===== config.mk =====
export PLATFORM = asap7
export DESIGN_NAME = fp_div_seq_flat
export DESIGN_NICKNAME = d
export VERILOG_FILES = /design/src/rtl/fp_div_seq_if.sv /design/src/rtl/fp_div_seq.sv /design/src/flat_wrapper.sv
export SDC_FILE = /design/constraint.sdc
export NUM_CORES = 1
export LEC_CHECK = 0
export BUFFER_PORTS_ARGS = -buffer_cell BUFx4_ASAP7_75t_R
export CORE_ASPECT_RATIO = 1.1
export CORE_MARGIN = 1
export CORE_UTILIZATION = 48
export CORNER = TC
export CTS_BUF_LIST = BUFx8_ASAP7_75t_R BUFx16f_ASAP7_75t_R
export DETAILED_ROUTE_END_ITERATION = 12
export PLACE_DENSITY = 0.85
export SYNTH_ARGS = -nofsm -noshare
export SYNTH_HDL_FRONTEND = slang
export SYNTH_SLANG_ARGS = --single-unit
export TNS_END_PERCENT = 10

===== constraint.sdc =====
# times in ps, capacitances in fF
create_clock -name clk -period 270 [get_ports clk]
set_input_delay 0 -clock clk [delete_from_list [all_inputs] [get_ports clk]]
set_output_delay 0 -clock clk [all_outputs]
set_load 5 [all_outputs]

===== src/rtl/fp_div_seq_if.sv =====
// Handshake and divider-side signals of the FP divide sequencer.
// slave = sequencer side; master = environment (core, divider, consumer).
interface fp_div_seq_if;
    logic        in_valid;
    logic        in_ready;
    logic [31:0] in_x;
    logic [31:0] in_y;
    logic        div_run;
    logic [31:0] div_x;
    logic [31:0] div_y;
    logic        div_stall;
    logic [31:0] div_z;
    logic        out_valid;
    logic        out_ready;
    logic [31:0] out_z;
    logic [4:0]  out_flags;
    logic        busy;

    modport slave (
        input  in_valid, in_x, in_y, div_stall, div_z, out_ready,
        output in_ready, div_run, div_x, div_y, out_valid, out_z, out_flags, busy
    );

    modport master (
        output in_valid, in_x, in_y, div_stall, div_z, out_ready,
        input  in_ready, div_run, div_x, div_y, out_valid, out_z, out_flags, busy
    );
endinterface


===== src/rtl/fp_div_seq.sv =====
// Issue/retire sequencer for the multi-cycle FP divider: issues operand pairs,
// watches stall for completion (or times out), and queues classified results.
module fp_div_seq #(
    parameter int DEPTH   = 2,
    parameter int TIMEOUT = 32
) (
    input  logic        clk,
    input  logic        rst,
    fp_div_seq_if.slave io
);
    localparam int AW = (DEPTH > 1) ? $clog2(DEPTH) : 1;
    localparam int CW = (TIMEOUT > 1) ? $clog2(TIMEOUT) : 1;

    typedef enum logic [1:0] {IDLE, RUN, GAP} state_t;
    typedef struct packed {
        logic [31:0] z;
        logic [4:0]  flags;
    } res_t;

    state_t        state_q, state_d;
    logic [CW-1:0] cnt_q, cnt_d;
    logic          run_q, run_d;
    logic [31:0]   dx_q, dx_d, dy_q, dy_d;
    res_t          mem_q [DEPTH];
    res_t          mem_d [DEPTH];
    logic [AW-1:0] wp_q, wp_d, rp_q, rp_d;
    logic [AW:0]   fcnt_q, fcnt_d;

    logic          in_rdy, push, pop, tmo;
    logic [7:0]    xe, ye;
    logic [4:0]    flags;

    always_comb begin
        state_d = state_q;
        cnt_d   = cnt_q;
        run_d   = run_q;
        dx_d    = dx_q;
        dy_d    = dy_q;
        push    = 1'b0;
        tmo     = 1'b0;
        in_rdy  = (state_q == IDLE) && (fcnt_q < (AW+1)'(DEPTH));

        case (state_q)
            IDLE: begin
                if (io.in_valid && in_rdy) begin
                    dx_d    = io.in_x;
                    dy_d    = io.in_y;
                    run_d   = 1'b1;
                    cnt_d   = '0;
                    state_d = RUN;
                end
            end
            RUN: begin
                // Completion wins over timeout when both land on the same edge.
                if (!io.div_stall) begin
                    push    = 1'b1;
                    run_d   = 1'b0;
                    state_d = GAP;
                end else if (cnt_q == CW'(TIMEOUT - 1)) begin
                    push    = 1'b1;
                    tmo     = 1'b1;
                    run_d   = 1'b0;
                    state_d = GAP;
                end else begin
                    cnt_d = cnt_q + CW'(1);
                end
            end
            GAP:     state_d = IDLE;
            default: state_d = IDLE;
        endcase

        xe    = dx_q[30:23];
        ye    = dy_q[30:23];
        flags = {tmo,
                 (xe != 8'h0) && (ye != 8'h0) && (io.div_z[30:0] == 31'h0),
                 (xe != 8'h0) && (ye != 8'h0) && (io.div_z[30:23] == 8'hFF),
                 (xe != 8'h0) && (ye == 8'h0),
                 (xe == 8'h0)};

        // Issue only happens with a free slot and count cannot grow in RUN,
        // so a push never finds the FIFO full.
        pop    = (fcnt_q != '0) && io.out_ready;
        mem_d  = mem_q;
        wp_d   = wp_q;
        rp_d   = rp_q;
        if (push) begin
            mem_d[wp_q] = '{z: io.div_z, flags: flags};
            wp_d        = wp_q + AW'(1);
        end
        if (pop) rp_d = rp_q + AW'(1);
        fcnt_d = fcnt_q + {{AW{1'b0}}, push} - {{AW{1'b0}}, pop};
    end

    always_ff @(posedge clk) begin
        if (rst) begin
            state_q <= IDLE;
            cnt_q   <= '0;
            run_q   <= 1'b0;
            dx_q    <= '0;
            dy_q    <= '0;
            wp_q    <= '0;
            rp_q    <= '0;
            fcnt_q  <= '0;
            for (int i = 0; i < DEPTH; i++) mem_q[i] <= '0;
        end else begin
            state_q <= state_d;
            cnt_q   <= cnt_d;
            run_q   <= run_d;
            dx_q    <= dx_d;
            dy_q    <= dy_d;
            wp_q    <= wp_d;
            rp_q    <= rp_d;
            fcnt_q  <= fcnt_d;
            mem_q   <= mem_d;
        end
    end

    assign io.in_ready  = in_rdy;
    assign io.div_run   = run_q;
    assign io.div_x     = dx_q;
    assign io.div_y     = dy_q;
    assign io.out_valid = (fcnt_q != '0);
    assign io.out_z     = mem_q[rp_q].z;
    assign io.out_flags = mem_q[rp_q].flags;
    assign io.busy      = (state_q != IDLE) || (fcnt_q != '0);
endmodule


===== src/flat_wrapper.sv =====
// flat-port wrapper written by rule: the top's interface ports become plain ports
module fp_div_seq_flat 
#(
    parameter int DEPTH   = 2,
    parameter int TIMEOUT = 32
)
  (clk, rst, io_in_valid, io_in_x, io_in_y, io_div_stall, io_div_z, io_out_ready, io_in_ready, io_div_run, io_div_x, io_div_y, io_out_valid, io_out_z, io_out_flags, io_busy);
  fp_div_seq_if io_i ();
  input  logic clk;
  input  logic rst;
  input wire logic [$bits(io_i.in_valid)-1:0] io_in_valid;
  input wire logic [$bits(io_i.in_x)-1:0] io_in_x;
  input wire logic [$bits(io_i.in_y)-1:0] io_in_y;
  input wire logic [$bits(io_i.div_stall)-1:0] io_div_stall;
  input wire logic [$bits(io_i.div_z)-1:0] io_div_z;
  input wire logic [$bits(io_i.out_ready)-1:0] io_out_ready;
  output wire logic [$bits(io_i.in_ready)-1:0] io_in_ready;
  output wire logic [$bits(io_i.div_run)-1:0] io_div_run;
  output wire logic [$bits(io_i.div_x)-1:0] io_div_x;
  output wire logic [$bits(io_i.div_y)-1:0] io_div_y;
  output wire logic [$bits(io_i.out_valid)-1:0] io_out_valid;
  output wire logic [$bits(io_i.out_z)-1:0] io_out_z;
  output wire logic [$bits(io_i.out_flags)-1:0] io_out_flags;
  output wire logic [$bits(io_i.busy)-1:0] io_busy;
  assign io_i.in_valid = io_in_valid;
  assign io_i.in_x = io_in_x;
  assign io_i.in_y = io_in_y;
  assign io_i.div_stall = io_div_stall;
  assign io_i.div_z = io_div_z;
  assign io_i.out_ready = io_out_ready;
  assign io_in_ready = io_i.in_ready;
  assign io_div_run = io_i.div_run;
  assign io_div_x = io_i.div_x;
  assign io_div_y = io_i.div_y;
  assign io_out_valid = io_i.out_valid;
  assign io_out_z = io_i.out_z;
  assign io_out_flags = io_i.out_flags;
  assign io_busy = io_i.busy;
  fp_div_seq #(.DEPTH(DEPTH), .TIMEOUT(TIMEOUT)) u_core (.clk(clk), .rst(rst), .io(io_i));
endmodule

==> results of run 1 <==
final cells by class:
type / instances / area [um^2] / area share [%]
flip-flops and latches: 150 / 43.75 / 30.60
well taps: 106 / 3.091 / 2.161
multi-input cells: 389 / 41.83 / 29.25
repair buffers: 467 / 41.77 / 29.21
inverters: 112 / 4.913 / 3.436
clock buffers: 17 / 5.307 / 3.711
clock inverters: 15 / 2.333 / 1.631
per-layer routing:
metal	wire, um	global-route usage, %	share of wire (%)
M2	811	22.69	32
M3	1283	22.52	50
M4	348	6.031	14
M5	103	3.822	4.0
M6	0	0	0
M7	0	0	0
sequential cells by signal, summed over array words and instances, names as in the netlist:
name and cells:
u_core.fcnt_q 2, u_core.rp_q 1, u_core.io.div_run 1, u_core.io.div_x 32, u_core.mem_q 74, u_core.state_q 2
u_core.io.div_y 32, u_core.wp_q 1, u_core.cnt_q 5
cells in the final DEF, fill, tap and decap left out, types with 7 or more instances in the layout:
cell type / synthesis / layout
INVx1: 112 / 112
BUFx2: 40 / 233
DFFHQNx1: 150 / 149
NAND2x2: 1 / 17
AND2x2: 13 / 13
OR4x1: 7 / 7
NAND2x1: 76 / 60
BUFx6f: 4 / 10
AO22x2: 30 / 30
OA21x2: 39 / 39
BUFx4: 0 / 202
BUFx3: 3 / 15
BUFx16f: 0 / 17
OA211x2: 99 / 99
AO21x1: 8 / 8
OR2x2: 64 / 64
kinds of logic after synthesis:
logic type / synth area share, %
DFF: 46.88
AOI/OAI and AO/OA: 24.55
buffers and inverters: 9.283
and+or+nand+nor: 18.94
xor gates and xnor gates: 0.3438
power by group through the flow:
stage | combinational (mW) | clock [mW] | sequential, mW
after floorplan | 0.254 | 0 | 0.750
after global placement | 0.392 | 0 | 0.751
after detailed placement | 0.393 | 0 | 0.752
after CTS | 0.445 | 0.782 | 0.735
after global routing | 0.484 | 0.804 | 0.737
final | 0.468 | 0.778 | 0.736
through the flow:
| stage | setup TNS [ps] | std cells | setup slack (ps) | power [mW] | utilization (%) |
|---|---|---|---|---|---|
| finish | 0 | 1256 | 1.995 | 1.982 | 75.53 |
| global route | -8.135 | 1256 | -2.375 | 2.025 | 75.53 |
| CTS | 0 | 1225 | 2.392 | 1.961 | 73.45 |
| detailed placement | 0 | 987 | 6.079 | 1.145 | 61.42 |
| global placement | 0 | 987 | 7.130 | 1.143 | 61.42 |
| floorplan | -131.7 | 698 | -3.707 | 1.004 | - |
worst paths after layout:
kind	end	slack, ps	cells after the start
max	io_out_z[1]	2	5
min	u_core.io.div_y[20]$_SDFFE_PP0P_	3	4
min reg2reg	u_core.mem_q[3]$_SDFFE_PP0P_	53	1
max reg2reg	u_core.cnt_q[3]$_SDFFE_PP0P_	6	6
worst max-delay path: cells and delay by family, from the launching register on:
kind | cells | cell delay (ps)
buffers and inverters | 3 | 80
flip-flops | 1 | 59
AND/OR/NAND/NOR | 1 | 15
AO/OA/AOI/OAI | 1 | 24
what timing repair did:
action	4_1_cts	5_1_grt
setup endpoints to repair	30	31
hold endpoints to repair	142	15
pin swaps	0	9
gates resized for setup	3	27
setup buffers	0	1
hold buffers	206	27
cloned	0	3
==> impl_metrics.yaml, run 1 <==
outcome:
  status: "completed"
synth:
  syn_avg_cell_area_um2: 0.1337
  syn_inst: 698
  synth.ff_latch_count: 150
  synth_area_um2: 93.30
  synth.top_cell.area_share_pct: 46.88
  yosysSeqAreaShare_pct: 46.88
  yosysMostFrequentCell: "DFFHQNx1"
  synth-async-reset-ratio_pct: 0
  ys_warn_count: 1
  yosysUniqueCellTypes: 31
  yosysTopAreaCell: "DFFHQNx1"
  ys.flop_type: "DFFHQNx1"
  synth_area_leaders: "DFFHQNx1, OA211x2, NAND2x1"
  syn_nets: 799
  ys_top_cells_by_count: "DFFHQNx1, INVx1, OA211x2"
critical_path:
  cpPeakStageDelay_ps: 59
  crit_chain: "BUFx6f -> BUFx16f -> NAND2x2 -> OA21x2 -> BUFx4"
  crit_path_start_kind: "flop"
  critical_path_class: "flop to output pin"
  end_kind: "output pin"
  critPathArrivalTime_ps: 268
  critPathMaxFanout: 8
  cp-startpoint: "u_core.rp_q$_SDFFE_PP0P_"
  rr_startpoint: "u_core.cnt_q[2]$_SDFFE_PP0P_"
  crit_required_ps: 270
  slowest_stage: "DFFHQNx2"
min_path:
  min_path_type: "input pin to flop"
  hold_start: "io_in_y[20]"
route:
  drt_iter0_markers: 195
  routed_wl_mm: 2.547
  vias: 8317
  dr.pass1.iters: 4
  antenna_left: 0
  wl_per_cell_um: 2.028
  vias_per_cell: 6.622
  remaining_drc_errors: 0
die:
  start_util_pct: 49.28
  ios: 206
  core_area_um2: 189.3
  die_w_um: 15.29
  die_area_um2: 254.2
  row_count: 53
  die_h_um: 16.62
finish:
  final_cell_area_um2: 143.0
  nets: 1238
  nFillCells: 699
  diodes: 0
  drive_gt1_share_pct: 66.78
  syn2layout_area_growth_pct: 53.28
sta:
  rsz0062_at_grt: "true"
  worst_pin_slew_ps: 88.61
  fin_skew_ps: 6.964
  slew_viol_final: 0
  clock.fmax_mhz: 3731
  period_share_pct: 99.26
  hold_slack_ps: 3.345
  setup_viol: 0
  final_hold_viol_count: 0
  relSlewSlack_pct: 72.31
  fin_crit_ps: 268.0
pwr:
  swShare_pct: 28.69
  p_int_mw: 1.413
  ir_worst_vdd_mv: 6.872
  combPwrFrac_pct: 23.6
  p_leak_nw: 145.9
  power_frac_seq_pct: 37.1
  p_sw_uw: 568.7
  p_clk_share_pct: 39.2
  power.density_mw_per_mm2: 13860
clock_tree:
  cts.clk_slew.worst_paths_ps: 14
  cts_buffer_depth: 2
  cts_sinks: 150
  cts-buffers-inserted: 17
  tritoncts: "built"
  clk_latency_ps: 78
  cts_root_buffer: "BUFx8"
  htreeDepth: 4
placed_design:
  post_dp_cell_area_um2: 116.3
  gp_congestion: 0.5720
  hpwl_mm: 1.444
  io_buffers: 205
global_routing:
  grt_overflow_total: 0
  grt_first_pass_wirelength_mm: 3.712
  grtUsageTotal_pct: 11.22
  grt_pass1_vias: 7852
  grt_start_max_net_pins: 61
run:
  max_cap_viol_count: 0
Power figures use the tool's default switching activity.
==> inputs of run 2 (changes only) <==
--- a/config.mk
+++ b/config.mk
@@ -5,14 +5,14 @@
 export SDC_FILE = /design/constraint.sdc
 export NUM_CORES = 1
 export LEC_CHECK = 0
-export BUFFER_PORTS_ARGS = -buffer_cell BUFx4_ASAP7_75t_R
 export CORE_ASPECT_RATIO = 1.1
 export CORE_MARGIN = 1
-export CORE_UTILIZATION = 48
+export CORE_UTILIZATION = 50
 export CORNER = TC
 export CTS_BUF_LIST = BUFx8_ASAP7_75t_R BUFx16f_ASAP7_75t_R
 export DETAILED_ROUTE_END_ITERATION = 12
-export PLACE_DENSITY = 0.85
+export DONT_BUFFER_PORTS = 1
+export PLACE_DENSITY = 0.75
 export SYNTH_ARGS = -nofsm -noshare
 export SYNTH_HDL_FRONTEND = slang
 export SYNTH_SLANG_ARGS = --single-unit
==> constraint.sdc (replaced) <==
# times in ps, capacitances in fF
create_clock -name clk -period 285 [get_ports clk]
set_input_delay 0 -clock clk [delete_from_list [all_inputs] [get_ports clk]]
set_output_delay 0 -clock clk [all_outputs]
set_load 5 [all_outputs]
==> run 2 against run 1 <==
The flow now finishes with violations (negative hold slack, negative setup slack). Worst setup slack lost 6.7 ps. First-iteration DRC count shrank 14%. Combinational power shrank 24%. Clock skew grew 2.8 ps. Critical path type is now flop to flop.
==> impl_metrics.yaml, run 2 (synthesized netlist as in run 1, its figures left out) <==
critical_path:
  r2r_cells: 6
  critical_path_class: "flop to flop"
  path_delay_family: "simple AND/OR/NAND/NOR gates"
  crit_path_start_kind: "flop"
  critPathMaxFanout: 64
  slowest_stage: "DFFHQNx1"
  crit_required_ps: 355
  crit_chain: "AND3x2 -> NAND2x1 -> BUFx6f -> OR2x2 -> BUFx2 -> OA211x2"
  cpPeakStageDelay_ps: 67
  cp_num_cells: 6
  critPathArrivalTime_ps: 360
  end_kind: "flop"
  crit_buf_inv: 2
clock_tree:
  cts_root_buffer: "BUFx8"
  cts.clk_slew.worst_paths_ps: 12
  htreeDepth: 4
  clk_latency_ps: 80
  cts-buffers-inserted: 17
  cts_sinks: 150
  tritoncts: "built"
  cts_buffer_depth: 2
pwr:
  ir_worst_vdd_mv: 7.141
  swShare_pct: 26.72
  combPwrFrac_pct: 19.7
  p_sw_uw: 483.4
  power.density_mw_per_mm2: 14070
  p_clk_share_pct: 41.7
  finalPower_mw: 1.809
  p_leak_nw: 123.7
  p_int_mw: 1.325
  power_frac_seq_pct: 38.6
finish:
  nets: 1154
  final_common_cell: "BUFx2"
  top_register: "u_core.mem_q"
  seqCellArea_um2: 43.75
  nFillCells: 743
  diodes: 0
  largest_reg_flops: 74
  post_layout_nonfiller_instances: 1169
  final_cell_area_um2: 128.5
  multi_input_area_um2: 40.91
  syn2layout_area_growth_pct: 37.76
  layout_common_cells: "BUFx2, DFFHQNx1, INVx1"
  layout.core_utilization_pct: 70.63
  drive_gt1_share_pct: 62.54
global_routing:
  grt_first_pass_wirelength_mm: 3.260
  grt_start_max_net_pins: 65
  grtUsageTotal_pct: 10.22
  grt_pass1_vias: 6791
  grt_overflow_total: 0
sta:
  worst_pin_slew_ps: 144.8
  relSlewSlack_pct: 54.76
  fin_skew_ps: 9.741
  rsz0062_at_grt: "true"
  timing.final.ws_setup_ps: -4.722
  clock.fmax_mhz: 3452
  finalSetupTns_ps: -15.78
  fin_crit_ps: 289.7
  setup_viol: 5
  hold_slack_ps: -24.59
  final_hold_viol_count: 15
  period_share_pct: 101.7
  slew_viol_final: 0
placed_design:
  post_dp_cell_area_um2: 94.93
  hpwl_mm: 1.343
  pre_cts_ws_ps: 13.19
  io_buffers: 0
  dp_cells: 775
  gp_congestion: 0.5705
die:
  ios: 206
  die_w_um: 15.02
  die_h_um: 16.33
  core_area_um2: 182.0
  start_util_pct: 51.27
  row_count: 52
  die_area_um2: 245.3
route:
  vias: 7891
  routed_wl_mm: 2.428
  vias_per_cell: 6.750
  dr.pass1.iters: 4
  wl_per_cell_um: 2.077
  wl_m3_mm: 1.253
  remaining_drc_errors: 0
  antenna_left: 0
  wl_m2_um: 752
  wl_m4_um: 296
  drt_iter0_markers: 168
outcome:
  status: "finished with violations"
  violations: "negative hold slack, negative setup slack"
min_path:
  holdPathStages: 3
  min_path_type: "input pin to flop"
run:
  max_cap_viol_count: 0
==> run 2: changes by cell type in the layout (fill, tap and decap cells not counted), moves of 3 or more <==
cell,before,now
NAND2x2,17,1
BUFx4f,3,0
INVx2,1,4
BUFx2,233,357
BUFx4,202,0
NAND2x1,60,76
INVx6,3,0
BUFx8,1,4
==> run 2: final cells by class <==
| type | instances | share of cell area (%) |
|---|---|---|
| clock buffer | 22 | 5.037 |
| tap | 104 | 2.360 |
| inverter | 112 | 3.823 |
| timing repair buffer | 383 | 22.47 |
| sequential | 150 | 34.04 |
| multi-input combinational | 389 | 31.83 |
| clock inverter | 9 | 0.4311 |
==> run 2: metal layers <==
layer | share of wire, % | global-route usage (%)
M2 | 31 | 20.50
M3 | 52 | 20.45
M4 | 12 | 5.081
M5 | 5.2 | 4.128
M6 | 0 | 0
M7 | 0 | 0
==> run 2: power by group through the flow <==
stage                     clock, mW  combinational [mW]  sequential (mW)
after floorplan                   0               0.240            0.711
after CTS                     0.756               0.301            0.698
final                         0.754               0.356            0.698
after global placement            0               0.254            0.713
after global routing          0.778               0.369            0.699
after detailed placement          0               0.257            0.714
==> run 2: worst paths after layout <==
kind	slack (ps)	start	endpoint
setup / recovery	-5	u_core.state_q[0]$_SDFFE_PP0P_	u_core.io.div_x[21]$_SDFFE_PP0P_
hold / removal	-25	io_in_x[15]	u_core.io.div_x[15]$_SDFFE_PP0P_
setup reg to reg	-5	u_core.state_q[0]$_SDFFE_PP0P_	u_core.io.div_x[21]$_SDFFE_PP0P_
hold reg to reg	53	u_core.mem_q[4]$_SDFFE_PP0P_	u_core.mem_q[4]$_SDFFE_PP0P_
==> run 2: tightest hold or removal path, stage by stage <==
cell and delay, ps:
BUFx2 13, OR2x2 17, OA211x2 22
==> run 2: what timing repair did <==
action / CTS / global route
setup endpoints to repair: 0 / 60
hold endpoints to repair: 150 / 109
setup buffers: 0 / 4
hold buffers: 163 / 196
gates resized for setup: 0 / 3
